==> src/rtl/mips_multicycle_ctrl.sv <==
// -----------------------------------------------------------------------------
// mips_multicycle_ctrl
//
// Main controller for a multicycle MIPS datapath (one ALU, one unified memory).
// A Moore FSM steps each instruction through fetch, decode, execute, memory and
// writeback. It drives the datapath mux selects and write enables, and issues
// 3-bit ALU control codes.
//
// Ports
//   clk       in   rising-edge clock
//   reset     in   synchronous, active-high reset
//   op        in   [5:0] instr[31:26] from the instruction register
//   funct     in   [5:0] instr[5:0] from the instruction register
//   zero      in   ALU zero flag (used only while resolving a beq)
//   aluop     out  [2:0] 000 AND, 001 OR, 010 ADD, 110 SUB, 111 SLT
//   alusrca   out  0 = PC, 1 = regA
//   alusrcb   out  [1:0] 00 regB, 01 const 4, 10 signimm, 11 signimm<<2
//   pcsrc     out  [1:0] 00 ALU result, 01 ALUOut, 10 jump target
//   pcen      out  PC write enable
//   iord      out  memory address: 0 = PC, 1 = ALUOut
//   memwrite  out  memory write enable
//   irwrite   out  instruction register write enable
//   regdst    out  write register: 0 = rt, 1 = rd
//   memtoreg  out  write data: 0 = ALUOut, 1 = memory data
//   regwrite  out  register file write enable
//   done      out  high in the last cycle of each instruction
//   illegal   out  unsupported op/funct seen in DECODE
//   state     out  [STATE_W-1:0] current state, for debug
//
// Handshake: the controller has no valid/ready channels. Each output is
// meaningful in the cycle it is asserted. done marks the final cycle of an
// instruction, and the next cycle is always FETCH.
// -----------------------------------------------------------------------------
module mips_multicycle_ctrl #(
  parameter int STATE_W = 4
) (
  input  logic               clk,
  input  logic               reset,
  input  logic [5:0]         op,
  input  logic [5:0]         funct,
  input  logic               zero,
  output logic [2:0]         aluop,
  output logic               alusrca,
  output logic [1:0]         alusrcb,
  output logic [1:0]         pcsrc,
  output logic               pcen,
  output logic               iord,
  output logic               memwrite,
  output logic               irwrite,
  output logic               regdst,
  output logic               memtoreg,
  output logic               regwrite,
  output logic               done,
  output logic               illegal,
  output logic [STATE_W-1:0] state
);

  typedef enum logic [STATE_W-1:0] {
    S_FETCH   = STATE_W'(0),
    S_DECODE  = STATE_W'(1),
    S_MEMADR  = STATE_W'(2),
    S_MEMRD   = STATE_W'(3),
    S_MEMWB   = STATE_W'(4),
    S_MEMWR   = STATE_W'(5),
    S_RTYPEEX = STATE_W'(6),
    S_ALUWB   = STATE_W'(7),
    S_BEQEX   = STATE_W'(8),
    S_ADDIEX  = STATE_W'(9),
    S_ADDIWB  = STATE_W'(10),
    S_JEX     = STATE_W'(11)
  } state_e;

  localparam logic [5:0] OP_RTYPE = 6'b000000;
  localparam logic [5:0] OP_LW    = 6'b100011;
  localparam logic [5:0] OP_SW    = 6'b101011;
  localparam logic [5:0] OP_BEQ   = 6'b000100;
  localparam logic [5:0] OP_ADDI  = 6'b001000;
  localparam logic [5:0] OP_J     = 6'b000010;

  localparam logic [2:0] ALU_AND = 3'b000;
  localparam logic [2:0] ALU_OR  = 3'b001;
  localparam logic [2:0] ALU_ADD = 3'b010;
  localparam logic [2:0] ALU_SUB = 3'b110;
  localparam logic [2:0] ALU_SLT = 3'b111;

  state_e     state_q;
  state_e     state_d;
  state_e     out_st;      // state used for output decode
  logic       rt_ok;       // funct is a supported R-type operation
  logic [2:0] rt_aluop;
  state_e     dec_next;    // successor of DECODE for the current op
  logic       dec_illegal;

  // R-type funct to ALU control.
  always_comb begin
    rt_ok    = 1'b1;
    rt_aluop = ALU_ADD;
    case (funct)
      6'b100000: rt_aluop = ALU_ADD;
      6'b100010: rt_aluop = ALU_SUB;
      6'b100100: rt_aluop = ALU_AND;
      6'b100101: rt_aluop = ALU_OR;
      6'b101010: rt_aluop = ALU_SLT;
      default:   rt_ok    = 1'b0;
    endcase
  end

  // Opcode dispatch out of DECODE. Anything unsupported returns to FETCH
  // and is flagged illegal in that same DECODE cycle.
  always_comb begin
    dec_next    = S_FETCH;
    dec_illegal = 1'b0;
    case (op)
      OP_LW, OP_SW: dec_next = S_MEMADR;
      OP_RTYPE: begin
        if (rt_ok) dec_next    = S_RTYPEEX;
        else       dec_illegal = 1'b1;
      end
      OP_BEQ:  dec_next    = S_BEQEX;
      OP_ADDI: dec_next    = S_ADDIEX;
      OP_J:    dec_next    = S_JEX;
      default: dec_illegal = 1'b1;
    endcase
  end

  // Next-state logic. Unused codes 12..15 fall through to FETCH.
  always_comb begin
    state_d = S_FETCH;
    case (state_q)
      S_FETCH:   state_d = S_DECODE;
      S_DECODE:  state_d = dec_next;
      S_MEMADR:  state_d = (op == OP_LW) ? S_MEMRD : S_MEMWR;
      S_MEMRD:   state_d = S_MEMWB;
      S_RTYPEEX: state_d = S_ALUWB;
      S_ADDIEX:  state_d = S_ADDIWB;
      default:   state_d = S_FETCH;
    endcase
  end

  always_ff @(posedge clk) begin
    if (reset) state_q <= S_FETCH;
    else       state_q <= state_d;
  end

  // While reset is held, decode as FETCH, even if the register still holds a
  // mid-instruction state. The four write enables are masked below so no
  // architectural state changes during reset.
  assign out_st = reset ? S_FETCH : state_q;

  always_comb begin
    aluop    = ALU_ADD;
    alusrca  = 1'b0;
    alusrcb  = 2'b00;
    pcsrc    = 2'b00;
    pcen     = 1'b0;
    iord     = 1'b0;
    memwrite = 1'b0;
    irwrite  = 1'b0;
    regdst   = 1'b0;
    memtoreg = 1'b0;
    regwrite = 1'b0;
    done     = 1'b0;
    illegal  = 1'b0;
    case (out_st)
      S_FETCH: begin
        alusrcb = 2'b01;   // PC + 4
        irwrite = 1'b1;
        pcen    = 1'b1;
      end
      S_DECODE: begin
        alusrcb = 2'b11;   // speculative branch target into ALUOut
        illegal = dec_illegal;
        done    = dec_illegal;
      end
      S_MEMADR: begin
        alusrca = 1'b1;
        alusrcb = 2'b10;
      end
      S_MEMRD: begin
        iord = 1'b1;
      end
      S_MEMWB: begin
        memtoreg = 1'b1;
        regwrite = 1'b1;
        done     = 1'b1;
      end
      S_MEMWR: begin
        iord     = 1'b1;
        memwrite = 1'b1;
        done     = 1'b1;
      end
      S_RTYPEEX: begin
        alusrca = 1'b1;
        aluop   = rt_aluop;
      end
      S_ALUWB: begin
        regdst   = 1'b1;
        regwrite = 1'b1;
        done     = 1'b1;
      end
      S_BEQEX: begin
        alusrca = 1'b1;
        aluop   = ALU_SUB;
        pcsrc   = 2'b01;   // branch target computed in DECODE
        pcen    = zero;
        done    = 1'b1;
      end
      S_ADDIEX: begin
        alusrca = 1'b1;
        alusrcb = 2'b10;
      end
      S_ADDIWB: begin
        regwrite = 1'b1;
        done     = 1'b1;
      end
      S_JEX: begin
        pcsrc = 2'b10;
        pcen  = 1'b1;
        done  = 1'b1;
      end
      default: ;
    endcase
    if (reset) begin
      pcen     = 1'b0;
      irwrite  = 1'b0;
      memwrite = 1'b0;
      regwrite = 1'b0;
    end
  end

  assign state = state_q;

endmodule

==> config.mk <==
export PLATFORM = ihp-sg13g2
export DESIGN_NAME = mips_multicycle_ctrl
export DESIGN_NICKNAME = d
export VERILOG_FILES = /design/src/rtl/mips_multicycle_ctrl.sv
export SDC_FILE = /design/constraint.sdc
export NUM_CORES = 1
export LEC_CHECK = 0
export BUFFER_PORTS_ARGS = -buffer_cell sg13g2_buf_4
export CAP_MARGIN = 0
export CORE_AREA = 20 20 83 86
export DETAILED_ROUTE_END_ITERATION = 16
export DIE_AREA = 0 0 103 106
export HOLD_SLACK_MARGIN = 0.05
export SETUP_SLACK_MARGIN = 0.5
export SLEW_MARGIN = 20
export SYNTH_ARGS = -nofsm -noshare
export SYNTH_HDL_FRONTEND = slang
export SYNTH_SLANG_ARGS = --single-unit
==> constraint.sdc <==
create_clock -name clk -period 0.8 [get_ports clk]
set_input_delay 0 -clock clk [delete_from_list [all_inputs] [get_ports clk]]
set_output_delay 0 -clock clk [all_outputs]
set_load 0.02 [all_outputs]
### Word-level counts from Yosys, hierarchy flattened

Index checks and enable logic that the tools add are counted.

| cells by class | value |
|---|---|
| equality and inequality tests | 26 |
| multiplexer cells | 26 |
| reductions and logical operators | 12 |

Operators with widths:

| kind | number |
|---|---|
| equality test 6 bit, second input constant | 7 |
| one-hot mux 4 bit (6 select lines) | 1 |
| equality test 4 x 3 -> 1 bit, second input constant | 5 |
| equality test 4 bit, second input constant | 5 |
| one-hot mux 4 bit (5 select lines) | 1 |
| equality test 4 x 2 -> 1 bit, second input constant | 4 |
| 2-to-1 mux 1 bit | 14 |
| one-hot mux 3 bit (4 select lines) | 1 |
| OR reduction 5 bit | 2 |
| equality test 4 x 1 -> 1 bit, second input constant | 2 |
| zero test 4 bit | 2 |
| OR reduction 2 bit | 4 |
| equality test 6 x 2 -> 1 bit, second input constant | 1 |
| equality test 6 x 3 -> 1 bit, second input constant | 1 |
| equality test 6 x 4 -> 1 bit, second input constant | 1 |
| zero test 6 bit | 1 |
| 2-to-1 mux 3 bit | 2 |
| one-hot mux 1 bit (2 select lines) | 3 |
| one-hot mux 2 bit (3 select lines) | 1 |
| one-hot mux 3 bit (2 select lines) | 1 |
| OR reduction 6 bit | 1 |
| 2-to-1 mux 4 bit | 1 |
| one-hot mux 2 bit (2 select lines) | 1 |
| OR reduction 4 bit | 1 |
| OR reduction 3 bit | 1 |

| storage, ports and cells | value |
|---|---|
| flip-flop bits (word level) | 4 |
| input bits | 15 |

### Longest topological paths before layout

Gate-level depths: netlist (run 1).

| depth | value |
|---|---|
| depth after elaboration | 6 |
| depth in mapped cells | 5 |
| gate-level depth less buffers | 4 |

### Worst setup path before layout (run 1)

No wires, ideal clock.

| timing | value |
|---|---|
| kind | reg-to-output |
| from | register state_q[1], in the netlist state[1] |
| to | output port aluop[2] |
| arrival time | 0.887 ns |
| required time | 0.800 ns |
| slack | -0.087 ns |
| cell stages (with the launch flop) | 5 |
| buffers on the path | 1 |
| cell sequence | dfrbpq_1 buf_1 nor4_1 and2_1 nand2b_1 |

| between the ends | value |
|---|---|
| cells in the longest elaborated chain, start to end | 3 |
| elaborated cells on any way between the ends | 4 |
| those cells by class | 2 x eq/ne; 2 x mux |

Ends and longest elaborated chain:

| item | line | RTL |
|---|---|---|
| start: declaration | 86 | `state_e state_q;` |
| start signal: assignment | 142 | `else state_q <= state_d;` |
| 2-to-1 mux 4 bit * | 148 | `assign out_st = reset ? S_FETCH : state_q;` |
| equality test 4 bit or equality test 4 x 3 -> 1 bit (tied branches) | 164 | `case (out_st)` |
| one-hot mux 3 bit (2 select lines) * | 164 |  |
| end: declaration | 42 | `output logic [2:0] aluop,` |

Every way passes the cells marked *; elsewhere a longest branch is shown, timed or not.

### Final worst setup path (run 1)

| timing | value |
|---|---|
| from | register state_q[0], in the netlist state[0] |
| to | output port aluop[2] |

Same word-level chain as after synthesis.

==> reports/qor.json, run 1 <==
{
  "status": {
    "status": "complete, but fails checks",
    "violated_checks": "setup timing"
  },
  "timing": {
    "finClkSkew_ns": 0.003525,
    "drv_fanout": 0,
    "period_share_pct": 118.0,
    "max_clock_freq_mhz": 1059,
    "final_max_slew_viol_count": 0,
    "max_slew.worst_pin.slew_ns": 0.2431,
    "setup_violations": 16,
    "hold_ws_ns": 0.1319,
    "unrepaired_setup_endpoints_after_global_routing": "yes",
    "final_hold_viol_count": 0,
    "slew_headroom_pct": 90.31,
    "final.min_clock_period_ns": 0.9439,
    "postLayoutSetupSlackWorst_ns": -0.1439
  },
  "cts": {
    "max_root_sink_buffers": 2,
    "worst_skew_pair.late_latency_ns": 0.13,
    "numCtsBuffers": 3,
    "clock-sinks": 4,
    "cts.root.buffer_cell": "buf_2",
    "cts_tree": "built",
    "cts-htree-levels": 1,
    "cts.reportedPaths.clkPinSlew_ns": 0.03
  },
  "die": {
    "chipHeight_um": 106,
    "fp.dieW_um": 103,
    "core_region_area_um2": 3774,
    "floorplan.initialDensity_pct": 27.60,
    "fp.dieArea_um2": 10920,
    "floorplan.tapcells": 0,
    "boundaryPins": 36,
    "placement_rows": 16
  },
  "logic_synthesis": {
    "synth_seq_cells": 4,
    "synthFlopType": "dfrbpq_1",
    "yosysTopAreaCellShare_pct": 18.82,
    "total_number_of_yosys_warnings": 1,
    "netlist_top_cells_count": "8 x nand2b_1, 7 x nor2_1, 7 x nor3_1, 6 x a21oi_1",
    "syn_area_per_cell_um2": 11.70,
    "synth_sequential_area_ratio_pct": 18.82,
    "synth_top_cell_by_area": "dfrbpq_1",
    "post_synth_inst_count": 89,
    "synth.lib_cells_used.distinct": 26,
    "synthTopCellsByArea": "dfrbpq_1 19%, nand2b_1 7.0%, nor3_1 6.1%, a221oi_1 5.6%, a21oi_1 5.2%",
    "synth.most_common_cell": "nand2b_1",
    "syn_area_um2": 1041
  },
  "routing": {
    "remaining_drc_errors": 0,
    "final_antenna_net_count": 0,
    "detail_route.wirelength_mm": 3.571,
    "avgRoutedWirePerCell_um": 22.46,
    "detail_route.iter0.violations": 41,
    "drt-pass1-iter-count": 4,
    "via_per_inst": 5.170,
    "via_count": 822
  },
  "worst_setup_path": {
    "worst_setup_path_end_kind": "output pin",
    "kind_of_start_point_of_the_critical_path": "flop",
    "cp_data_arrival_time_ns": 0.94,
    "crit_required_ns": 0.80,
    "worstPathMaxFanout": 5,
    "worst_r2r_path_depth": 5,
    "criticalPathCategory": "reg -> out"
  },
  "min_path": {
    "timing.hold.worst.class": "in -> reg",
    "cell_depth_of_the_worst_min_delay_path": 4
  },
  "final_layout": {
    "fillers": 214,
    "final_layout_size_suffix_gt1_share_pct": 51.57,
    "post-route-util_pct": 58.65,
    "finalNetCount": 176,
    "flow.area_growth_from_synthesis_pct": 112.5,
    "diodes": 0,
    "final_cell_area_um2": 2214,
    "largest_reg_flops": 4
  },
  "power": {
    "power.leakage_nw": 119.4,
    "powerDensity_nw_per_um2": 301.0,
    "worst_ir_drop_vdd_uv": 4155
  },
  "run": {
    "max-cap-violations": 0
  },
  "global_route": {
    "antenna_violations_before_repair": 0,
    "number_of_global_route_vias_before_repair": 804,
    "grt_util_all_layers_pct": 4.528,
    "grt_first_pass_wirelength_mm": 5.428,
    "grt.overflow.total": 0,
    "grt_start_max_net_pins": 9
  },
  "placement": {
    "place_congestion": 0.5150,
    "dp_hpwl_mm": 2.828,
    "post_dp_cell_area_um2": 1765,
    "buffer_ports.inserted": 35
  }
}
==> report_power, final <==
part / total [W] / internal, W / switching, W
clock network: 0.000122 / 0.0000731 / 0.0000491
logic: 0.000260 / 0.000152 / 0.000108
registers: 0.000284 / 0.000278 / 0.00000561
==> path summary, 6_finish.rpt <==
path | from | to | slack, ns
hold reg to reg | state[2]$_SDFF_PP0_ | state[0]$_SDFF_PP0_ | 0.43
setup / recovery | state[0]$_SDFF_PP0_ | aluop[2] | -0.14
hold / removal | op[1] | state[2]$_SDFF_PP0_ | 0.13
setup reg to reg | state[3]$_SDFF_PP0_ | state[2]$_SDFF_PP0_ | -0.03
==> per-layer routing <==
metal   global-route usage [%]  up-vias  routed length [um]
Metal1                       -      458                   -
Metal2                   13.98      353                2265
Metal3                   5.464       11                1265
Metal4                       0        0                  40
Metal5                       0        -                   0
==> critical path: stages, from the launching register on <==
cell and delay (ns):
dfrbpq_2 0.22, buf_1 0.10, or4_1 0.25, nand2b_1 0.10, nand2b_1 0.06, buf_8 0.08
==> cell usage in the layout (no fill, tap or decap), types with 3 or more instances in the layout <==
master / n
buf_4: 22
tiehi: 4
or4_1: 3
nor4_2: 4
or2_1: 5
dfrbpq_2: 4
buf_2: 9
nand2b_1: 8
nor2_1: 3
nor2_2: 4
buf_8: 20
inv_1: 3
nor2b_2: 5
a21oi_2: 4
nor3_1: 5
nand3_1: 5
buf_1: 20
a221oi_1: 4
==> area by class of cell <==
| type | instances | area, um2 | share of cell area (%) |
|---|---|---|---|
| Multi-Input combinational cell | 74 | 883.6 | 39.92 |
| Sequential cell | 4 | 203.2 | 9.180 |
| Inverter | 5 | 34.47 | 1.557 |
| Timing Repair Buffer | 69 | 1036 | 46.80 |
| Tie cell | 4 | 29.03 | 1.311 |
| Clock buffer | 3 | 27.22 | 1.230 |
==> cell families (layout without fill, tap and decap cells) <==
| group | after synthesis | in the layout | synth area share (%) |
|---|---|---|---|
| and+or+nand+nor | 53 | 53 | 49.31 |
| AOI/OAI and AO/OA | 16 | 16 | 17.07 |
| DFF | 4 | 4 | 18.82 |
| xor gates and xnor gates | 3 | 3 | 4.181 |
| buffers and inverters | 10 | 77 | 6.446 |
| other | 1 | 4 | 0.6969 |
| muxes | 2 | 2 | 3.485 |
==> repair_timing <==
| action | CTS | global route |
|---|---|---|
| setup buffers | 10 | 1 |
| gates resized for setup | 39 | 7 |
| setup endpoints to repair | 25 | 25 |
| hold buffers | 0 | 0 |
| pin swaps | 11 | 6 |
==> stage by stage <==
| step | total power, W | cells | TNS [ns] | worst slack, ns |
|---|---|---|---|---|
| after global routing | 0.0006960 | 159 | -2.184 | -0.2066 |
| after floorplan | 0.0003840 | 92 | 0 | 0.06997 |
| after global placement | 0.0004837 | 145 | -0.01081 | -0.01081 |
| after detailed placement | 0.0004873 | 145 | -0.04272 | -0.04272 |
| final | 0.0006662 | 159 | -1.210 | -0.1439 |
| after CTS | 0.0006570 | 158 | -0.9318 | -0.1304 |
Note: power is estimated with default switching activity, not from simulation.
==> run 2: changes to the inputs <==
--- a/config.mk
+++ b/config.mk
@@ -11,6 +11,7 @@
 export DETAILED_ROUTE_END_ITERATION = 16
 export DIE_AREA = 0 0 103 106
 export HOLD_SLACK_MARGIN = 0.05
+export PLACE_DENSITY_LB_ADDON = 0.12
 export SETUP_SLACK_MARGIN = 0.5
 export SLEW_MARGIN = 20
 export SYNTH_ARGS = -nofsm -noshare
==> reports/qor.json, run 2 (synthesis gave the netlist of run 1 again) <==
{
  "cts": {
    "cts.reportedPaths.clkPinSlew_ns": 0.03,
    "cts-htree-levels": 1,
    "post_cts_hold_buffer_count": 0,
    "cts_tree": "built",
    "max_root_sink_buffers": 2,
    "numCtsBuffers": 3,
    "cts.root.buffer_cell": "buf_2",
    "worst_skew_pair.late_latency_ns": 0.14,
    "clock-sinks": 4
  },
  "routing": {
    "detail_route.wirelength_mm": 3.413,
    "via_count": 825,
    "final_antenna_net_count": 0,
    "remaining_drc_errors": 0,
    "detail_route.iter0.violations": 24,
    "via_per_inst": 5.156,
    "avgRoutedWirePerCell_um": 21.33,
    "drt-pass1-iter-count": 4
  },
  "final_layout": {
    "largest_reg_flops": 4,
    "diodes": 0,
    "layout_common_cells": "22 x buf_4, 21 x buf_8, 15 x buf_1",
    "finalNetCount": 177,
    "fillers": 204,
    "layout_commonest_cell": "buf_4",
    "final_cell_area_um2": 2293,
    "final_layout_size_suffix_gt1_share_pct": 56.25,
    "flow.area_growth_from_synthesis_pct": 120.2
  },
  "worst_setup_path": {
    "critPathBufInv": 1,
    "path_cells": "or4_1 > a221oi_1 > a21o_1 > buf_8",
    "worst_stage_delay_on_the_critical_path_ns": 0.22,
    "kind_of_start_point_of_the_critical_path": "flop",
    "worst_path_dominant_cell_family": "compound AO/OA/AOI/OAI gates",
    "worstPathMaxFanout": 5,
    "criticalPathCategory": "reg -> out",
    "crit_required_ns": 0.80,
    "worst_path_max_delay_cell": "or4_1",
    "worst_setup_path_end_kind": "output pin",
    "cp_data_arrival_time_ns": 0.93
  },
  "global_route": {
    "grt_util_all_layers_pct": 4.431,
    "antenna_violations_before_repair": 0,
    "grt_first_pass_wirelength_mm": 5.407,
    "grt_start_max_net_pins": 9,
    "grt.overflow.total": 0,
    "number_of_global_route_vias_before_repair": 868
  },
  "timing": {
    "postLayoutSetupSlackWorst_ns": -0.1260,
    "finClkSkew_ns": 0.003902,
    "final_hold_viol_count": 0,
    "unrepaired_setup_endpoints_after_global_routing": "yes",
    "period_share_pct": 115.8,
    "setup_violations": 16,
    "max_slew.worst_pin.slew_ns": 0.2072,
    "drv_fanout": 0,
    "final_max_slew_viol_count": 0,
    "fin_setup_tns_ns": -0.9693,
    "final.min_clock_period_ns": 0.9260,
    "slew_headroom_pct": 91.74,
    "max_clock_freq_mhz": 1080
  },
  "die": {
    "floorplan.initialDensity_pct": 27.60,
    "core_region_area_um2": 3774,
    "boundaryPins": 36,
    "fp.dieArea_um2": 10920,
    "placement_rows": 16,
    "fp.dieW_um": 103,
    "chipHeight_um": 106,
    "floorplan.tapcells": 0
  },
  "power": {
    "power_switching_share_pct": 24.42,
    "power.share.combinational_pct": 38.8,
    "seq_power_share_pct": 42.5,
    "powerDensity_nw_per_um2": 290.3,
    "power.switching_w": 0.0001626,
    "total_power_w": 0.0006657,
    "clock_power_share_pct": 18.7,
    "power.leakage_nw": 120.0,
    "total_internal_power_w": 0.0005030,
    "worst_ir_drop_vdd_uv": 2127
  },
  "min_path": {
    "timing.hold.worst.class": "in -> reg"
  },
  "run": {
    "max-cap-violations": 0
  },
  "status": {
    "status": "complete, but fails checks",
    "violated_checks": "setup timing"
  },
  "placement": {
    "dp_hpwl_mm": 2.770,
    "buffer_ports.inserted": 35,
    "post_dp_cell_area_um2": 1765,
    "place_congestion": 0.4950
  }
}
## run 2: worst reg2reg max path, stage delays in order (launching register included)
cell      delay (ns)
dfrbpq_2        0.19
buf_8           0.08
buf_8           0.07
buf_8           0.07
nor2_2          0.07
nor2b_2         0.12
o21ai_1         0.05
o21ai_1         0.05
## run 2: final cells by class
type / count / area, um2 / area share [%]
clock buffer: 3 / 27.22 / 1.187
inverter: 5 / 34.47 / 1.503
multi-input combinational: 74 / 894.5 / 39.00
sequential: 4 / 203.2 / 8.861
tie: 4 / 29.03 / 1.266
timing repair buffer: 70 / 1105 / 48.18
## run 2: power groups by stage
stage | logic (W) | registers [W] | clock network (W)
after floorplan | 0.0000963 | 0.000288 | 0
after global placement | 0.000204 | 0.000286 | 0
after detailed placement | 0.000206 | 0.000286 | 0
after CTS | 0.000246 | 0.000283 | 0.000125
after global routing | 0.000277 | 0.000283 | 0.000139
final | 0.000258 | 0.000283 | 0.000125
## run 2: worst paths after layout
check                      start                   to  slack [ns]  cells past startpoint
min reg2reg  state[1]$_SDFF_PP0_  state[3]$_SDFF_PP0_        0.45                      3
max          state[1]$_SDFF_PP0_                 done       -0.13                      4
min                        op[1]  state[2]$_SDFF_PP0_        0.12                      4
max reg2reg  state[3]$_SDFF_PP0_  state[1]$_SDFF_PP0_       -0.05                      7
## run 2: through the flow
step / util [%] / instances / setup WS (ns) / hold WS [ns]
final: 60.77 / 160 / -0.1260 / 0.1169
after global routing: 60.77 / 160 / -0.1847 / 0.1333
after CTS: 56.73 / 153 / -0.1299 / 0.1255
after detailed placement: 46.78 / 143 / -0.03722 / 0.2130
after global placement: 46.78 / 143 / -0.01713 / 0.2103
after floorplan: - / 92 / 0.06997 / 0.1113
## run 2: metal layers
layer / GRT usage [%] / wire [um] / vias up
Metal1: - / - / 460
Metal2: 13.10 / 2107 / 358
Metal3: 5.760 / 1284 / 7
Metal4: 0 / 21 / 0
Metal5: 0 / 0 / -
## run 2: repair_timing
| item | in CTS | in global routing |
|---|---|---|
| endpoints found under the setup margin | 25 | 25 |
| pin swaps | 8 | 9 |
| resized for setup | 40 | 15 |
| setup buffers | 7 | 7 |
==> run 3: changes to the inputs <==
--- a/config.mk
+++ b/config.mk
@@ -7,9 +7,9 @@
 export LEC_CHECK = 0
 export BUFFER_PORTS_ARGS = -buffer_cell sg13g2_buf_4
 export CAP_MARGIN = 0
-export CORE_AREA = 20 20 83 86
+export CORE_AREA = 18 18 81 84
 export DETAILED_ROUTE_END_ITERATION = 16
-export DIE_AREA = 0 0 103 106
+export DIE_AREA = 0 0 99 102
 export HOLD_SLACK_MARGIN = 0.05
 export PLACE_DENSITY_LB_ADDON = 0.12
 export SETUP_SLACK_MARGIN = 0.5
==> constraint.sdc (replaced) <==
create_clock -name clk -period 0.8 [get_ports clk]
set_input_delay 0.04 -clock clk [delete_from_list [all_inputs] [get_ports clk]]
set_output_delay 0.04 -clock clk [all_outputs]
set_load 0.02 [all_outputs]
==> reports/qor.json, run 3 (synthesis gave the netlist of run 1 again) <==
{
  "status": {
    "status": "complete, but fails checks",
    "violated_checks": "setup timing"
  },
  "cts": {
    "cts-htree-levels": 1,
    "worst_skew_pair.late_latency_ns": 0.13,
    "cts.root.buffer_cell": "buf_2",
    "cts_tree": "built",
    "max_root_sink_buffers": 2,
    "numCtsBuffers": 3,
    "cts.reportedPaths.clkPinSlew_ns": 0.03,
    "clock-sinks": 4
  },
  "final_layout": {
    "diodes": 0,
    "final_cell_area_um2": 2161,
    "finalNetCount": 181,
    "layout_common_cells": "27 x buf_4, 24 x buf_1, 13 x buf_8",
    "flow.area_growth_from_synthesis_pct": 107.5,
    "largest_reg_flops": 4,
    "fillers": 244,
    "layout_commonest_cell": "buf_4",
    "final_layout_size_suffix_gt1_share_pct": 48.78
  },
  "timing": {
    "final.min_clock_period_ns": 0.9710,
    "hold_ws_ns": 0.1629,
    "period_share_pct": 121.4,
    "final_max_slew_viol_count": 0,
    "unrepaired_setup_endpoints_after_global_routing": "yes",
    "max_slew.worst_pin.slew_ns": 0.2166,
    "setup_violations": 19,
    "drv_fanout": 0,
    "finClkSkew_ns": 0.001822,
    "slew_headroom_pct": 91.36,
    "final_hold_viol_count": 0,
    "max_clock_freq_mhz": 1030,
    "postLayoutSetupSlackWorst_ns": -0.1710
  },
  "routing": {
    "metal4WireLength_um": 11,
    "drt-pass1-iter-count": 3,
    "remaining_drc_errors": 0,
    "dr_wl_metal3_mm": 1.239,
    "detail_route.iter0.violations": 27,
    "via_count": 825,
    "avgRoutedWirePerCell_um": 20.31,
    "via_per_inst": 5.030,
    "wl_metal2_mm": 2.080,
    "final_antenna_net_count": 0,
    "detail_route.wirelength_mm": 3.331
  },
  "die": {
    "core_region_area_um2": 4010,
    "chipHeight_um": 102,
    "floorplan.initialDensity_pct": 25.97,
    "floorplan.tapcells": 0,
    "boundaryPins": 36,
    "fp.dieW_um": 99,
    "placement_rows": 17,
    "fp.dieArea_um2": 10100
  },
  "worst_setup_path": {
    "worst_path_dominant_cell_family": "simple AND/OR/NAND/NOR gates",
    "worst_stage_delay_on_the_critical_path_ns": 0.20,
    "kind_of_start_point_of_the_critical_path": "flop",
    "critPathBufInv": 2,
    "criticalPathCategory": "reg -> out",
    "rrSetupSlack_ns": -0.04,
    "worstPathMaxFanout": 5,
    "worst_setup_path_end_kind": "output pin",
    "crit_required_ns": 0.76,
    "path_cells": "buf_1 > nor4_2 > and2_2 > nand2b_1 > buf_4",
    "cp_data_arrival_time_ns": 0.93,
    "worst_path_max_delay_cell": "dfrbpq_2"
  },
  "min_path": {
    "timing.hold.worst.class": "in -> reg"
  },
  "global_route": {
    "grt_util_all_layers_pct": 4.516,
    "grt_start_max_net_pins": 8,
    "grt_first_pass_wirelength_mm": 5.155,
    "grt.overflow.total": 0,
    "antenna_violations_before_repair": 0,
    "number_of_global_route_vias_before_repair": 869
  },
  "power": {
    "powerDensity_nw_per_um2": 299.6,
    "worst_ir_drop_vdd_uv": 8207,
    "power.leakage_nw": 134.7
  },
  "placement": {
    "post_dp_cell_area_um2": 1793,
    "dp_hpwl_mm": 2.766,
    "place_congestion": 0.4908,
    "buffer_ports.inserted": 35
  },
  "run": {
    "max-cap-violations": 0
  }
}
-- run 3: power by group --
group	switching (W)	internal (W)
clock	0.0000457	0.0000730
combinational	0.000103	0.000142
sequential	0.00000560	0.000279
-- run 3: layout make-up --
type                       count  area [um2]  share of cell area, %
clock buffer                   3       27.22                  1.259
sequential                     4       203.2                  9.404
inverter                       5       34.47                  1.595
tie                            4       29.03                  1.343
multi-input combinational     74       867.3                  40.13
timing repair buffer          74       999.7                  46.26
-- run 3: tightest hold or removal path, delay by kind of cell --
kind                   cells  cell delay (ns)
AO/OA/AOI/OAI              1             0.06
XOR/XNOR                   1             0.05
buffers and inverters      1             0.06
AND/OR/NAND/NOR            1             0.04
-- run 3: path summary, 6_finish.rpt --
path,from,endpoint,depth (start not counted)
setup / recovery,state[1]$_SDFF_PP0_,aluop[2],5
hold / removal,op[1],state[0]$_SDFF_PP0_,4
setup reg to reg,state[3]$_SDFF_PP0_,state[2]$_SDFF_PP0_,5
hold reg to reg,state[2]$_SDFF_PP0_,state[0]$_SDFF_PP0_,2
-- run 3: metrics by stage --
| step | instances | TNS [ns] | worst slack (ns) | util (%) | total power [W] |
|---|---|---|---|---|---|
| 6_report | 164 | -1.694 | -0.1710 | 53.89 | 0.0006474 |
| 5_1_grt | 164 | -2.687 | -0.2180 | 53.89 | 0.0006810 |
| 4_1_cts | 160 | -1.589 | -0.1619 | 51.00 | 0.0006396 |
| 3_5_place_dp | 149 | -0.3019 | -0.1096 | 44.71 | 0.0004900 |
| 3_3_place_gp | 149 | -0.1607 | -0.06271 | 44.71 | 0.0004881 |
| 2_1_floorplan | 92 | 0 | 0.02997 | - | 0.0003830 |
-- run 3: layer usage --
| layer | GRT usage [%] | part of all wire [%] | vias up |
|---|---|---|---|
| Metal2 | 12.60 | 62 | 354 |
| Metal3 | 6.132 | 37 | 4 |
| Metal4 | 0 | 0.33 | 0 |
| Metal5 | 0 | 0 | - |
| Metal1 | - | - | 467 |
-- run 3: repair_timing --
action | 4_1_cts | 5_1_grt
resized for setup | 22 | 15
endpoints found under the setup margin | 25 | 25
pin swaps | 6 | 6
hold endpoints to repair | 0 | 0
setup buffers | 8 | 4
hold buffers | 0 | 0
